===== src/rtl/pipe_shifter.sv =====
// pipe_shifter: two-stage valid/ready shift/rotate unit.
// Stage 1 captures the request. A log-depth right-shift network then runs
// between stage 1 and the output stage. Left operations reuse that network
// by bit-reversing the operand before and after it.
module pipe_shifter #(
  parameter  int WIDTH = 16,
  localparam int SHW   = $clog2(WIDTH)
) (
  input  logic             clk,
  input  logic             reset,
  input  logic             in_valid,
  output logic             in_ready,
  input  logic [WIDTH-1:0] in_data,
  input  logic [SHW-1:0]   amount,
  input  logic [2:0]       mode,
  output logic             out_valid,
  input  logic             out_ready,
  output logic [WIDTH-1:0] out_data,
  output logic             out_zero,
  output logic             busy
);

  localparam logic [2:0] MODE_SLL = 3'd0;
  localparam logic [2:0] MODE_SRL = 3'd1;
  localparam logic [2:0] MODE_SRA = 3'd2;
  localparam logic [2:0] MODE_ROL = 3'd3;
  localparam logic [2:0] MODE_ROR = 3'd4;
  localparam logic [2:0] MODE_LUI = 3'd5;

  // Stage 1: captured request
  logic             s1_valid_q, s1_valid_d;
  logic [WIDTH-1:0] s1_data_q,  s1_data_d;
  logic [SHW-1:0]   s1_amt_q,   s1_amt_d;
  logic [2:0]       s1_mode_q,  s1_mode_d;

  // Stage 2: registered result, with its zero flag held alongside
  logic             s2_valid_q, s2_valid_d;
  logic [WIDTH-1:0] s2_data_q,  s2_data_d;
  logic             s2_zero_q,  s2_zero_d;

  logic s2_free;
  logic s1_adv;
  logic accept;

  // The output stage can take a new entry when it is empty or is being
  // drained this cycle. Stage 1 follows the same rule one step upstream.
  assign s2_free  = !s2_valid_q || out_ready;
  assign s1_adv   = s1_valid_q && s2_free;
  assign in_ready = !s1_valid_q || s1_adv;
  assign accept   = in_valid && in_ready;

  // Shift network datapath
  logic                     left_op;
  logic                     rot_op;
  logic                     fill_bit;
  logic [WIDTH-1:0]         rev_in;
  logic [WIDTH-1:0]         rev_out;
  logic [SHW:0][WIDTH-1:0]  lvl;
  logic [WIDTH-1:0]         result;

  // Decode which flavour of right shift the shared network performs
  always_comb begin
    left_op  = (s1_mode_q == MODE_SLL) || (s1_mode_q == MODE_ROL);
    rot_op   = (s1_mode_q == MODE_ROL) || (s1_mode_q == MODE_ROR);
    fill_bit = (s1_mode_q == MODE_SRA) ? s1_data_q[WIDTH-1] : 1'b0;
  end

  // Reverse the operand so that left shifts become right shifts
  for (genvar gi = 0; gi < WIDTH; gi++) begin : g_rev_in
    assign rev_in[gi] = s1_data_q[WIDTH-1-gi];
  end

  assign lvl[0] = left_op ? rev_in : s1_data_q;

  // Each level shifts right by 2**gi. Vacated bits come from the low end
  // when rotating, or from the fill bit when shifting.
  for (genvar gi = 0; gi < SHW; gi++) begin : g_level
    localparam int S = 2 ** gi;
    logic [WIDTH-1:0] shifted;
    assign shifted    = {(rot_op ? lvl[gi][S-1:0] : {S{fill_bit}}), lvl[gi][WIDTH-1:S]};
    assign lvl[gi+1]  = s1_amt_q[gi] ? shifted : lvl[gi];
  end

  // Undo the reversal for left operations
  for (genvar gi = 0; gi < WIDTH; gi++) begin : g_rev_out
    assign rev_out[gi] = lvl[SHW][WIDTH-1-gi];
  end

  // Select the final result for the operation held in stage 1
  always_comb begin
    result = s1_data_q;
    case (s1_mode_q)
      MODE_SLL, MODE_ROL:           result = rev_out;
      MODE_SRL, MODE_SRA, MODE_ROR: result = lvl[SHW];
      MODE_LUI:                     result = {s1_data_q[WIDTH/2-1:0], {(WIDTH/2){1'b0}}};
      default:                      result = s1_data_q;
    endcase
  end

  // Next-state for both pipeline stages
  always_comb begin
    s1_valid_d = s1_valid_q;
    s1_data_d  = s1_data_q;
    s1_amt_d   = s1_amt_q;
    s1_mode_d  = s1_mode_q;
    s2_valid_d = s2_valid_q;
    s2_data_d  = s2_data_q;
    s2_zero_d  = s2_zero_q;

    if (accept) begin
      s1_valid_d = 1'b1;
      s1_data_d  = in_data;
      s1_amt_d   = amount;
      s1_mode_d  = mode;
    end else if (s1_adv) begin
      s1_valid_d = 1'b0;
    end

    if (s1_adv) begin
      s2_valid_d = 1'b1;
      s2_data_d  = result;
      s2_zero_d  = (result == '0);
    end else if (s2_valid_q && out_ready) begin
      s2_valid_d = 1'b0;
    end
  end

  // Pipeline registers; reset empties both stages immediately
  always_ff @(posedge clk or posedge reset) begin
    if (reset) begin
      s1_valid_q <= 1'b0;
      s1_data_q  <= '0;
      s1_amt_q   <= '0;
      s1_mode_q  <= '0;
      s2_valid_q <= 1'b0;
      s2_data_q  <= '0;
      s2_zero_q  <= 1'b1;
    end else begin
      s1_valid_q <= s1_valid_d;
      s1_data_q  <= s1_data_d;
      s1_amt_q   <= s1_amt_d;
      s1_mode_q  <= s1_mode_d;
      s2_valid_q <= s2_valid_d;
      s2_data_q  <= s2_data_d;
      s2_zero_q  <= s2_zero_d;
    end
  end

  assign out_valid = s2_valid_q;
  assign out_data  = s2_data_q;
  assign out_zero  = s2_zero_q;
  assign busy      = s1_valid_q || s2_valid_q;

endmodule


===== config.mk =====
export PLATFORM = ihp-sg13g2
export DESIGN_NAME = pipe_shifter
export DESIGN_NICKNAME = d
export VERILOG_FILES = /design/src/rtl/pipe_shifter.sv
export SDC_FILE = /design/constraint.sdc
export NUM_CORES = 1
export LEC_CHECK = 0
export ABC_AREA = 0
export BUFFER_PORTS_ARGS = -buffer_cell sg13g2_buf_2
export CORE_AREA = 18 18 135 138
export DETAILED_ROUTE_END_ITERATION = 8
export DIE_AREA = 0 0 153 156
export PLACE_DENSITY = 0.76
export SYNTH_ARGS = -nofsm -noshare
export SYNTH_HDL_FRONTEND = slang
export SYNTH_SLANG_ARGS = --single-unit

===== constraint.sdc =====
create_clock -name clk -period 2.09 [get_ports clk]
set_clock_uncertainty 0.05 [all_clocks]
set_input_delay 0.209 -clock clk [delete_from_list [all_inputs] [get_ports clk]]
set_output_delay 0.209 -clock clk [all_outputs]
set_load 0.02 [all_outputs]

==> run_summary.xml, run 1 <==
<?xml version="1.0" encoding="UTF-8"?>
<metrics>
  <group name="clocking">
    <metric name="clk_latency" unit="ps">240</metric>
    <metric name="cts.root.buffer_cell" unit="">buf_4</metric>
    <metric name="h-tree-depth" unit="">3</metric>
    <metric name="max-clock-path-buffers" unit="">2</metric>
    <metric name="ctsHoldBuffers" unit="">0</metric>
    <metric name="cts.reportedPaths.clkPinSlew" unit="ps">50</metric>
    <metric name="tritoncts_num_sinks" unit="">42</metric>
    <metric name="clock_tree_from_tritoncts" unit="">built</metric>
    <metric name="cts_buffers" unit="">9</metric>
  </group>
  <group name="floorplanning">
    <metric name="die_area" unit="um^2">23900</metric>
    <metric name="well_tap_count" unit="">0</metric>
    <metric name="placementRows" unit="">31</metric>
    <metric name="die_h" unit="um">156</metric>
    <metric name="initial_core_util" unit="">0.536</metric>
    <metric name="die_w" unit="um">153</metric>
    <metric name="placeableCoreArea" unit="um^2">13700</metric>
    <metric name="io-pin-count" unit="">47</metric>
  </group>
  <group name="sta">
    <metric name="whs" unit="ps">84.9</metric>
    <metric name="fanout_violations" unit="">0</metric>
    <metric name="final_max_slew_viol_count" unit="">0</metric>
    <metric name="finalSetupViolCount" unit="">2</metric>
    <metric name="slew_headroom" unit="">0.881</metric>
    <metric name="finalHoldViolations" unit="">0</metric>
    <metric name="period_minus_slack" unit="ps">2110</metric>
    <metric name="max_slew.worst_pin.slew" unit="ps">299</metric>
    <metric name="setup_total_negative_slack" unit="ps">-23.5</metric>
    <metric name="max_freq" unit="MHz">474</metric>
    <metric name="final_min_period_over_clock_period" unit="">1.01</metric>
    <metric name="final.setup.worst_slack" unit="ps">-17.7</metric>
    <metric name="unrepaired_setup_endpoints_after_global_routing" unit="">true</metric>
  </group>
  <group name="yosys">
    <metric name="synth.area.top_cells" unit="">dfrbpq_1, mux2_1, mux4_1</metric>
    <metric name="synth_top_cells_by_count" unit="">mux2_1, nand2_1, o21ai_1</metric>
    <metric name="synthMostInstantiatedCell" unit="">mux2_1</metric>
    <metric name="synthFlopType" unit="">dfrbpq_1</metric>
    <metric name="netlist-cell-type-count" unit="">31</metric>
    <metric name="xor_xnor_cell_area_share_of_the_yosys_netlist" unit="">0.00396</metric>
    <metric name="synth.yosys.warnings" unit="">1</metric>
    <metric name="synth-seq-cells" unit="">42</metric>
    <metric name="main_combinational_cell_family_by_area_after_synthesis" unit="">simple AND/OR/NAND/NOR gates</metric>
    <metric name="postSynthNetCount" unit="">524</metric>
    <metric name="yosysSeqAreaShare" unit="">0.281</metric>
    <metric name="syn_inst" unit="">497</metric>
    <metric name="syn_area_per_cell" unit="um^2">14.7</metric>
    <metric name="fraction_of_the_mapped_netlist_area_in_compound_gates" unit="">0.173</metric>
    <metric name="portion_of_netlist_area_occupied_by_mux_cells" unit="">0.231</metric>
    <metric name="syn-cell-area" unit="um^2">7320</metric>
    <metric name="synth_area_leader_cell" unit="">dfrbpq_1</metric>
    <metric name="synth.top_cell.area_share" unit="">0.281</metric>
    <metric name="synth-simple-area-share" unit="">0.231</metric>
  </group>
  <group name="placement">
    <metric name="io_buffer_count" unit="">46</metric>
    <metric name="final_replace_weighted_congestion" unit="">0.558</metric>
    <metric name="detailed_place.area" unit="um^2">8240</metric>
    <metric name="detailed_place_hpwl" unit="um">15100</metric>
    <metric name="place_worst_setup_slack" unit="ps">-93.1</metric>
  </group>
  <group name="global_routing">
    <metric name="grt_pass1_vias" unit="">4324</metric>
    <metric name="initial_antenna_violation_count" unit="">0</metric>
    <metric name="track_usage" unit="">0.105</metric>
    <metric name="grt-ovfl-total" unit="">0</metric>
    <metric name="grt_max_degree" unit="">9</metric>
    <metric name="grt_pass1_wl" unit="um">28600</metric>
  </group>
  <group name="flow_run">
    <metric name="drv.max_cap_violation_count" unit="">0</metric>
  </group>
  <group name="power_and_ir_drop">
    <metric name="cellLeakagePower" unit="nW">359</metric>
    <metric name="fin_total_pwr" unit="mW">3.82</metric>
    <metric name="power.density_cell_area" unit="nW/um^2">434</metric>
    <metric name="power_switching" unit="mW">1.40</metric>
    <metric name="power.internal" unit="mW">2.42</metric>
    <metric name="worst_ir_drop_vdd" unit="V">0.00825</metric>
    <metric name="power.combinational.fraction" unit="">0.526</metric>
    <metric name="clock_power_share" unit="">0.096</metric>
    <metric name="power_switching_share" unit="">0.367</metric>
    <metric name="seq_power_share" unit="">0.379</metric>
  </group>
  <group name="cells_and_area">
    <metric name="antenna-diode-count" unit="">0</metric>
    <metric name="share_of_final_layout_standard_cells_stronger_than_drive_strength_1" unit="">0.164</metric>
    <metric name="final_net_count" unit="">674</metric>
    <metric name="final_design_area_no_fill" unit="um^2">8790</metric>
    <metric name="synthesis_to_layout_area_growth" unit="%">20.1</metric>
  </group>
  <group name="min_path">
    <metric name="holdPathStages" unit="">2</metric>
    <metric name="min-delay-path-class" unit="">in2reg</metric>
  </group>
  <group name="routing">
    <metric name="drcViolationCount" unit="">0</metric>
    <metric name="drt_pre_antenna_iters" unit="">5</metric>
    <metric name="detail_route.iter0.violations" unit="">541</metric>
    <metric name="average_vias_per_placed_instance" unit="">7.28</metric>
    <metric name="route.detailed.wl_per_inst" unit="um">29.0</metric>
    <metric name="drt.antenna.violating_nets" unit="">0</metric>
    <metric name="finalWirelength" unit="um">18900</metric>
    <metric name="dr_total_vias" unit="">4742</metric>
  </group>
  <group name="status">
    <metric name="violations_in_the_final_reports" unit="">negative setup slack</metric>
    <metric name="outcome" unit="">finished, violations left</metric>
  </group>
  <group name="setup_path">
    <metric name="cp_max_fo" unit="">7</metric>
    <metric name="setup.worst_path.end_class" unit="">flip-flop</metric>
    <metric name="critical_path_required_time" unit="ps">2160</metric>
    <metric name="rr_worst_depth" unit="">14</metric>
    <metric name="cp_data_arrival_time" unit="ps">2170</metric>
    <metric name="worstSetupPathType" unit="">reg2reg</metric>
    <metric name="critPathLaunchType" unit="">flip-flop</metric>
  </group>
</metrics>
[metrics by stage]
stage          utilization  std cells
4_1_cts              0.620        629
5_1_grt              0.643        651
3_3_place_gp         0.603        610
2_1_floorplan            -        497
3_5_place_dp         0.603        610
6_report             0.643        651
[worst paths after layout]
kind	endpoint	slack [ps]	startpoint
worst max-delay path	out_zero$_DFFE_PP1P_	-20	s1_mode_q[0]$_DFFE_PP0P_
worst min-delay path	s1_valid_q$_DFFE_PP0P_	80	in_valid
worst max register to register	out_zero$_DFFE_PP1P_	-20	s1_mode_q[0]$_DFFE_PP0P_
worst min register to register	out_data[1]$_DFFE_PP0P_	240	out_data[1]$_DFFE_PP0P_
max in group asynchronous	out_data[14]$_DFFE_PP0P_	1200	reset
min in group asynchronous	s1_amt_q[0]$_DFFE_PP0P_	270	reset
[worst max-delay path: stages (launching register included)]
cell and delay, ps:
dfrbpq_2 210, xor2_1 120, buf_1 90, nor2_2 80, buf_8 110, buf_1 90
a21o_1 150, buf_1 110, mux4_1 200, o21ai_1 80, and2_1 100, a221oi_1 240
a22oi_1 150, nor4_2 140, a22oi_1 70
[layer usage]
metal,wire (um),GRT usage
Metal5,22,0
Metal4,2230,0.00906
Metal3,7810,0.154
Metal2,8830,0.274
[registers in the layout, summed over array words and instances, names as in the netlist]
signal and flops:
out_data 16, out_valid 1, out_zero 1, s1_amt_q 4, s1_data_q 16, s1_mode_q 3, s1_valid_q 1
[layout by cell type, fill, tap and decap left out, drive strengths merged, types with 9 or more instances in the layout]
cell type and instances:
a21oi 39, a221oi 21, a22oi 12, and2 12, buf 198, dfrbpq 42
inv 30, mux2 47, mux4 22, nand2 46, nand2b 14, nand3 17
nand4 10, nor2 27, nor3 18, nor4 9, o21ai 43, or2 9
[cell type report]
cell class | instances | area [um^2]
inverters | 24 | 131
clock buffers | 9 | 131
clock inverters | 6 | 32.7
repair buffers | 189 | 1630
flip-flops and latches | 42 | 2060
multi-input cells | 381 | 4800
fillers | 692 | 4870
[power groups by stage]
stage,sequential (mW),clock (mW),combinational [mW]
5_1_grt,1.46,0.400,2.15
4_1_cts,1.44,0.368,1.84
3_5_place_dp,1.45,0,1.81
3_3_place_gp,1.45,0,1.78
2_1_floorplan,1.46,0,1.20
6_report,1.45,0.365,2.01
[kinds of logic after synthesis]
kind of cell	after synthesis
AOI/OAI and AO/OA	122
xor gates and xnor gates	2
buffers and inverters	74
DFF	42
muxes	69
and+or+nand+nor	188
[repair_timing]
action,CTS,global route
gates resized for setup,8,32
pin swaps,5,31
endpoints found under the hold margin,0,0
endpoints found under the setup margin,2,17
setup buffers,4,23
Note: power is estimated with default switching activity, not from simulation.
==> run 2, diff against run 1 <==
RECOVER_POWER = 100   (was default)
==> run 2 against run 1 <==
The run still ends with negative setup slack unresolved. Combinational power about the same. Routed wire length down 0.55%. Clock power about the same. Sequential power about the same. Non-clock buffer count unchanged. Via count down 0.36%. Setup slack better by 6.7 ps.
==> run_summary.xml, run 2 (same netlist as run 1, synthesis figures left out) <==
<?xml version="1.0" encoding="UTF-8"?>
<metrics>
  <group name="global_routing">
    <metric name="track_usage" unit="">0.105</metric>
    <metric name="initial_antenna_violation_count" unit="">0</metric>
    <metric name="grt_max_degree" unit="">9</metric>
    <metric name="grt_pass1_wl" unit="um">28600</metric>
    <metric name="grt_pass1_vias" unit="">4324</metric>
    <metric name="grt-ovfl-total" unit="">0</metric>
  </group>
  <group name="cells_and_area">
    <metric name="synthesis_to_layout_area_growth" unit="%">19.6</metric>
    <metric name="layout.core_utilization" unit="">0.641</metric>
    <metric name="antenna-diode-count" unit="">0</metric>
    <metric name="layout_common_cells" unit="">buf_1, nand2_1, mux2_1</metric>
    <metric name="non_filler_cells_in_the_finished_layout" unit="">651</metric>
    <metric name="layout.cells.most_common" unit="">buf_1</metric>
    <metric name="share_of_final_layout_standard_cells_stronger_than_drive_strength_1" unit="">0.134</metric>
    <metric name="final_net_count" unit="">674</metric>
  </group>
  <group name="setup_path">
    <metric name="crit_path_cell_trace" unit="">xor2_1, buf_1, nor2_2, buf_8, buf_1, a21o_1, buf_1, mux4_1, o21ai_1, and2_1, a221oi_1, a22oi_1, nor4_2, a22oi_1</metric>
    <metric name="cp_max_fo" unit="">7</metric>
    <metric name="timing.critical_path.slowest_cell_delay" unit="ps">240</metric>
    <metric name="worstSetupPathType" unit="">reg2reg</metric>
    <metric name="cpMaxStageDelayCell" unit="">a221oi_1</metric>
    <metric name="setup.worst_path.end_class" unit="">flip-flop</metric>
    <metric name="worst-path-buf-inv" unit="">4</metric>
    <metric name="critPathLaunchType" unit="">flip-flop</metric>
    <metric name="cp_data_arrival_time" unit="ps">2170</metric>
    <metric name="timing.critical_path.max_delay_family" unit="">compound AO/OA/AOI/OAI gates</metric>
    <metric name="critical_path_required_time" unit="ps">2160</metric>
    <metric name="path_common_cell" unit="">buf_1</metric>
  </group>
  <group name="floorplanning">
    <metric name="die_area" unit="um^2">23900</metric>
    <metric name="die_w" unit="um">153</metric>
    <metric name="io-pin-count" unit="">47</metric>
    <metric name="initial_core_util" unit="">0.536</metric>
    <metric name="die_h" unit="um">156</metric>
    <metric name="placementRows" unit="">31</metric>
    <metric name="well_tap_count" unit="">0</metric>
    <metric name="placeableCoreArea" unit="um^2">13700</metric>
  </group>
  <group name="sta">
    <metric name="slew_headroom" unit="">0.879</metric>
    <metric name="setup_total_negative_slack" unit="ps">-14.5</metric>
    <metric name="final_min_period_over_clock_period" unit="">1.01</metric>
    <metric name="finalSetupViolCount" unit="">2</metric>
    <metric name="fanout_violations" unit="">0</metric>
    <metric name="final_max_slew_viol_count" unit="">0</metric>
    <metric name="finalHoldViolations" unit="">0</metric>
    <metric name="unrepaired_setup_endpoints_after_global_routing" unit="">true</metric>
    <metric name="max_freq" unit="MHz">476</metric>
    <metric name="period_minus_slack" unit="ps">2100</metric>
    <metric name="final.setup.worst_slack" unit="ps">-10.9</metric>
    <metric name="max_slew.worst_pin.slew" unit="ps">304</metric>
  </group>
  <group name="clocking">
    <metric name="h-tree-depth" unit="">3</metric>
    <metric name="cts_buffers" unit="">9</metric>
    <metric name="clock_tree_from_tritoncts" unit="">built</metric>
    <metric name="cts.reportedPaths.clkPinSlew" unit="ps">50</metric>
    <metric name="clk_latency" unit="ps">240</metric>
    <metric name="tritoncts_num_sinks" unit="">42</metric>
    <metric name="max-clock-path-buffers" unit="">2</metric>
    <metric name="cts.root.buffer_cell" unit="">buf_4</metric>
  </group>
  <group name="power_and_ir_drop">
    <metric name="cellLeakagePower" unit="nW">358</metric>
    <metric name="worst_ir_drop_vdd" unit="V">0.00822</metric>
    <metric name="power.density_cell_area" unit="nW/um^2">432</metric>
    <metric name="fin_total_pwr" unit="mW">3.78</metric>
  </group>
  <group name="status">
    <metric name="outcome" unit="">finished, violations left</metric>
    <metric name="violations_in_the_final_reports" unit="">negative setup slack</metric>
  </group>
  <group name="routing">
    <metric name="finalWirelength" unit="um">18800</metric>
    <metric name="drt_pre_antenna_iters" unit="">5</metric>
    <metric name="drt.antenna.violating_nets" unit="">0</metric>
    <metric name="detail_route.iter0.violations" unit="">512</metric>
    <metric name="average_vias_per_placed_instance" unit="">7.26</metric>
    <metric name="wirelength_metal2" unit="um">8670</metric>
    <metric name="dr_total_vias" unit="">4725</metric>
    <metric name="route.detailed.wl_per_inst" unit="um">28.9</metric>
    <metric name="wl_metal3" unit="um">7760</metric>
    <metric name="drcViolationCount" unit="">0</metric>
    <metric name="detailroute.wirelength.metal4" unit="um">2310</metric>
  </group>
  <group name="placement">
    <metric name="place_worst_setup_slack" unit="ps">-93.1</metric>
    <metric name="io_buffer_count" unit="">46</metric>
    <metric name="detailed_place_hpwl" unit="um">15100</metric>
    <metric name="final_replace_weighted_congestion" unit="">0.558</metric>
    <metric name="place_inst" unit="">610</metric>
  </group>
  <group name="flow_run">
    <metric name="drv.max_cap_violation_count" unit="">0</metric>
  </group>
  <group name="min_path">
    <metric name="min-delay-path-class" unit="">in2reg</metric>
  </group>
</metrics>
[run 2: cell types whose count changed in the layout (fill, tap and decap cells not counted)]
cell	before	now
buf_2	58	38
buf_1	117	137
[run 2: area by class of cell]
type,instances,area [um^2]
Clock buffer,9,131
Clock inverter,6,32.7
Fill cell,709,4910
Inverter,24,131
Multi-Input combinational cell,381,4800
Sequential cell,42,2060
Timing Repair Buffer,189,1600
[run 2: worst reg2reg max path: stages, from the launching register on]
cell and delay, ps:
dfrbpq_2 210, xor2_1 120, buf_1 90, nor2_2 80, buf_8 110, buf_1 90, a21o_1 150, buf_1 100
mux4_1 200, o21ai_1 80, and2_1 90, a221oi_1 240, a22oi_1 150, nor4_2 140, a22oi_1 70
[run 2: per-layer routing]
| layer | vias up | GRT usage | part of all wire |
|---|---|---|---|
| Metal2 | 2176 | 0.274 | 0.46 |
| Metal5 | - | 0 | 0.0021 |
| Metal1 | 2183 | - | - |
| Metal3 | 361 | 0.154 | 0.41 |
| Metal4 | 5 | 0.00906 | 0.12 |
[run 2: worst paths after layout]
kind,slack [ps],cells after the start,startpoint,end
setup reg to reg,-10,14,s1_mode_q[0]$_DFFE_PP0P_,out_zero$_DFFE_PP1P_
setup / recovery,-10,14,s1_mode_q[0]$_DFFE_PP0P_,out_zero$_DFFE_PP1P_
max in group asynchronous,1200,4,reset,out_data[14]$_DFFE_PP0P_
min in group asynchronous,270,2,reset,s1_amt_q[0]$_DFFE_PP0P_
hold / removal,80,2,in_valid,s1_valid_q$_DFFE_PP0P_
hold reg to reg,230,2,out_data[1]$_DFFE_PP0P_,out_data[1]$_DFFE_PP0P_
[run 2: stage by stage]
stage          hold WS [ps]  cell area [um^2]
6_report               84.4              8760
3_5_place_dp            225              8240
4_1_cts                79.2              8480
2_1_floorplan           242              7320
5_1_grt                56.2              8760
3_3_place_gp            220              8240
[run 2: power breakdown]
| group | total (mW) | switching [mW] | internal, mW |
|---|---|---|---|
| Sequential | 1.44 | 0.118 | 1.33 |
| Clock | 0.364 | 0.197 | 0.167 |
| Combinational | 1.98 | 1.08 | 0.898 |
[run 2: timing repair]
item                                    in CTS  in global routing
gates resized for setup                      8                 32
endpoints found under the setup margin       2                 17
pin swaps                                    5                 31
setup buffers                                4                 23
endpoints found under the hold margin        0                  0
hold buffers                                 0                  0
==> run 3, diff against run 2 <==
RECOVER_POWER = 50   (was 100)
==> run 3 against run 2 <==
Utilization about the same. Highest routed layer unchanged. Via count about the same. Final cell count is the same. The run still ends with negative setup slack unresolved.
==> run_summary.xml, run 3 (same netlist as run 1, synthesis figures left out) <==
<?xml version="1.0" encoding="UTF-8"?>
<metrics>
  <group name="global_routing">
    <metric name="grt_max_degree" unit="">9</metric>
    <metric name="grt_pass1_vias" unit="">4324</metric>
    <metric name="grt_pass1_wl" unit="um">28600</metric>
    <metric name="initial_antenna_violation_count" unit="">0</metric>
    <metric name="grt-ovfl-total" unit="">0</metric>
    <metric name="track_usage" unit="">0.105</metric>
  </group>
  <group name="sta">
    <metric name="finalSetupViolCount" unit="">2</metric>
    <metric name="fanout_violations" unit="">0</metric>
    <metric name="finalHoldViolations" unit="">0</metric>
    <metric name="slew_headroom" unit="">0.879</metric>
    <metric name="final_min_period_over_clock_period" unit="">1.01</metric>
    <metric name="whs" unit="ps">84.4</metric>
    <metric name="max_freq" unit="MHz">476</metric>
    <metric name="final.setup.worst_slack" unit="ps">-10.9</metric>
    <metric name="unrepaired_setup_endpoints_after_global_routing" unit="">true</metric>
    <metric name="max_slew.worst_pin.slew" unit="ps">304</metric>
    <metric name="period_minus_slack" unit="ps">2100</metric>
    <metric name="final_max_slew_viol_count" unit="">0</metric>
  </group>
  <group name="cells_and_area">
    <metric name="non_filler_cells_in_the_finished_layout" unit="">651</metric>
    <metric name="share_of_final_layout_standard_cells_stronger_than_drive_strength_1" unit="">0.137</metric>
    <metric name="n_fill_cell" unit="">707</metric>
    <metric name="layout.core_utilization" unit="">0.641</metric>
    <metric name="synthesis_to_layout_area_growth" unit="%">19.6</metric>
    <metric name="layout_common_cells" unit="">buf_1, nand2_1, mux2_1</metric>
    <metric name="final_net_count" unit="">674</metric>
    <metric name="layout.cells.most_common" unit="">buf_1</metric>
    <metric name="antenna-diode-count" unit="">0</metric>
  </group>
  <group name="routing">
    <metric name="route.detailed.wl_per_inst" unit="um">28.9</metric>
    <metric name="drt.antenna.violating_nets" unit="">0</metric>
    <metric name="top_layer_used" unit="">Metal5</metric>
    <metric name="finalWirelength" unit="um">18800</metric>
    <metric name="drcViolationCount" unit="">0</metric>
    <metric name="average_vias_per_placed_instance" unit="">7.26</metric>
    <metric name="detailroute.wirelength.metal4" unit="um">2300</metric>
    <metric name="wirelength_metal2" unit="um">8680</metric>
    <metric name="dr_total_vias" unit="">4727</metric>
    <metric name="drt_pre_antenna_iters" unit="">5</metric>
    <metric name="wl_metal3" unit="um">7770</metric>
    <metric name="detail_route.iter0.violations" unit="">515</metric>
  </group>
  <group name="floorplanning">
    <metric name="die_w" unit="um">153</metric>
    <metric name="initial_core_util" unit="">0.536</metric>
    <metric name="die_area" unit="um^2">23900</metric>
    <metric name="well_tap_count" unit="">0</metric>
    <metric name="placeableCoreArea" unit="um^2">13700</metric>
    <metric name="die_h" unit="um">156</metric>
    <metric name="placementRows" unit="">31</metric>
    <metric name="io-pin-count" unit="">47</metric>
  </group>
  <group name="placement">
    <metric name="detailed_place_hpwl" unit="um">15100</metric>
    <metric name="place_worst_setup_slack" unit="ps">-93.1</metric>
    <metric name="final_replace_weighted_congestion" unit="">0.558</metric>
    <metric name="io_buffer_count" unit="">46</metric>
    <metric name="place_inst" unit="">610</metric>
  </group>
  <group name="status">
    <metric name="outcome" unit="">finished, violations left</metric>
    <metric name="violations_in_the_final_reports" unit="">negative setup slack</metric>
  </group>
  <group name="clocking">
    <metric name="max-clock-path-buffers" unit="">2</metric>
    <metric name="clk_latency" unit="ps">240</metric>
    <metric name="cts_buffers" unit="">9</metric>
    <metric name="cts.reportedPaths.clkPinSlew" unit="ps">50</metric>
    <metric name="h-tree-depth" unit="">3</metric>
    <metric name="tritoncts_num_sinks" unit="">42</metric>
    <metric name="clock_tree_from_tritoncts" unit="">built</metric>
    <metric name="ctsHoldBuffers" unit="">0</metric>
    <metric name="cts.root.buffer_cell" unit="">buf_4</metric>
  </group>
  <group name="power_and_ir_drop">
    <metric name="power.density_cell_area" unit="nW/um^2">432</metric>
    <metric name="cellLeakagePower" unit="nW">358</metric>
    <metric name="worst_ir_drop_vdd" unit="V">0.00822</metric>
  </group>
  <group name="setup_path">
    <metric name="timing.critical_path.slowest_cell_delay" unit="ps">240</metric>
    <metric name="crit_path_cell_trace" unit="">xor2_1, buf_1, nor2_2, buf_8, buf_1, a21o_1, buf_1, mux4_1, o21ai_1, and2_1, a221oi_1, a22oi_1, nor4_2, a22oi_1</metric>
    <metric name="worstSetupPathType" unit="">reg2reg</metric>
    <metric name="worst-path-buf-inv" unit="">4</metric>
    <metric name="setup.worst_path.end_class" unit="">flip-flop</metric>
    <metric name="critPathLaunchType" unit="">flip-flop</metric>
    <metric name="cpMaxStageDelayCell" unit="">a221oi_1</metric>
    <metric name="path_common_cell" unit="">buf_1</metric>
    <metric name="startpoint" unit="">s1_mode_q[0]$_DFFE_PP0P_</metric>
    <metric name="critical_path_required_time" unit="ps">2160</metric>
    <metric name="cp_max_fo" unit="">7</metric>
    <metric name="critical_path.reg2reg.startpoint" unit="">s1_mode_q[0]$_DFFE_PP0P_</metric>
    <metric name="cp_data_arrival_time" unit="ps">2170</metric>
    <metric name="timing.critical_path.max_delay_family" unit="">compound AO/OA/AOI/OAI gates</metric>
  </group>
  <group name="min_path">
    <metric name="min-delay-path-class" unit="">in2reg</metric>
    <metric name="start_point_of_the_worst_hold_path" unit="">in_valid</metric>
  </group>
  <group name="flow_run">
    <metric name="drv.max_cap_violation_count" unit="">0</metric>
  </group>
</metrics>
[run 3: layout make-up]
type                    count  area (um^2)  area share
inverters                  24          131      0.0149
flip-flops and latches     42         2060       0.236
clock buffers               9          131      0.0149
clock inverters             6         32.7     0.00373
multi-input cells         381         4800       0.548
repair buffers            189         1600       0.183
[run 3: per-layer routing]
layer,GRT usage,vias up
Metal5,0,-
Metal4,0.00906,5
Metal3,0.154,357
Metal2,0.274,2181
Metal1,-,2184
[run 3: timing repair]
action,in CTS,in global routing
endpoints found under the setup margin,2,17
setup buffers,4,23
pin swaps,5,31
resized for setup,8,32
[run 3: path summary, 6_finish.rpt]
| check | to | slack, ps | cells after the start |
|---|---|---|---|
| worst min-delay path | s1_valid_q$_DFFE_PP0P_ | 80 | 2 |
| worst max register to register | out_zero$_DFFE_PP1P_ | -10 | 14 |
| worst min register to register | out_data[1]$_DFFE_PP0P_ | 230 | 2 |
| max in group asynchronous | out_data[14]$_DFFE_PP0P_ | 1200 | 4 |
| worst max-delay path | out_zero$_DFFE_PP1P_ | -10 | 14 |
| min in group asynchronous | s1_amt_q[0]$_DFFE_PP0P_ | 270 | 2 |
[run 3: per-stage QoR]
stage / TNS (ps) / total power, mW / area (um^2)
2_1_floorplan: 0 / 2.66 / 7320
3_3_place_gp: -74.3 / 3.22 / 8240
3_5_place_dp: -93.1 / 3.27 / 8240
4_1_cts: -6.04 / 3.66 / 8480
5_1_grt: -409 / 3.98 / 8760
6_report: -15.4 / 3.79 / 8760
[run 3: power breakdown]
| group | total (mW) | internal (mW) | switching (mW) |
|---|---|---|---|
| clock | 0.364 | 0.167 | 0.197 |
| sequential | 1.44 | 1.33 | 0.118 |
| combinational | 1.98 | 0.899 | 1.08 |
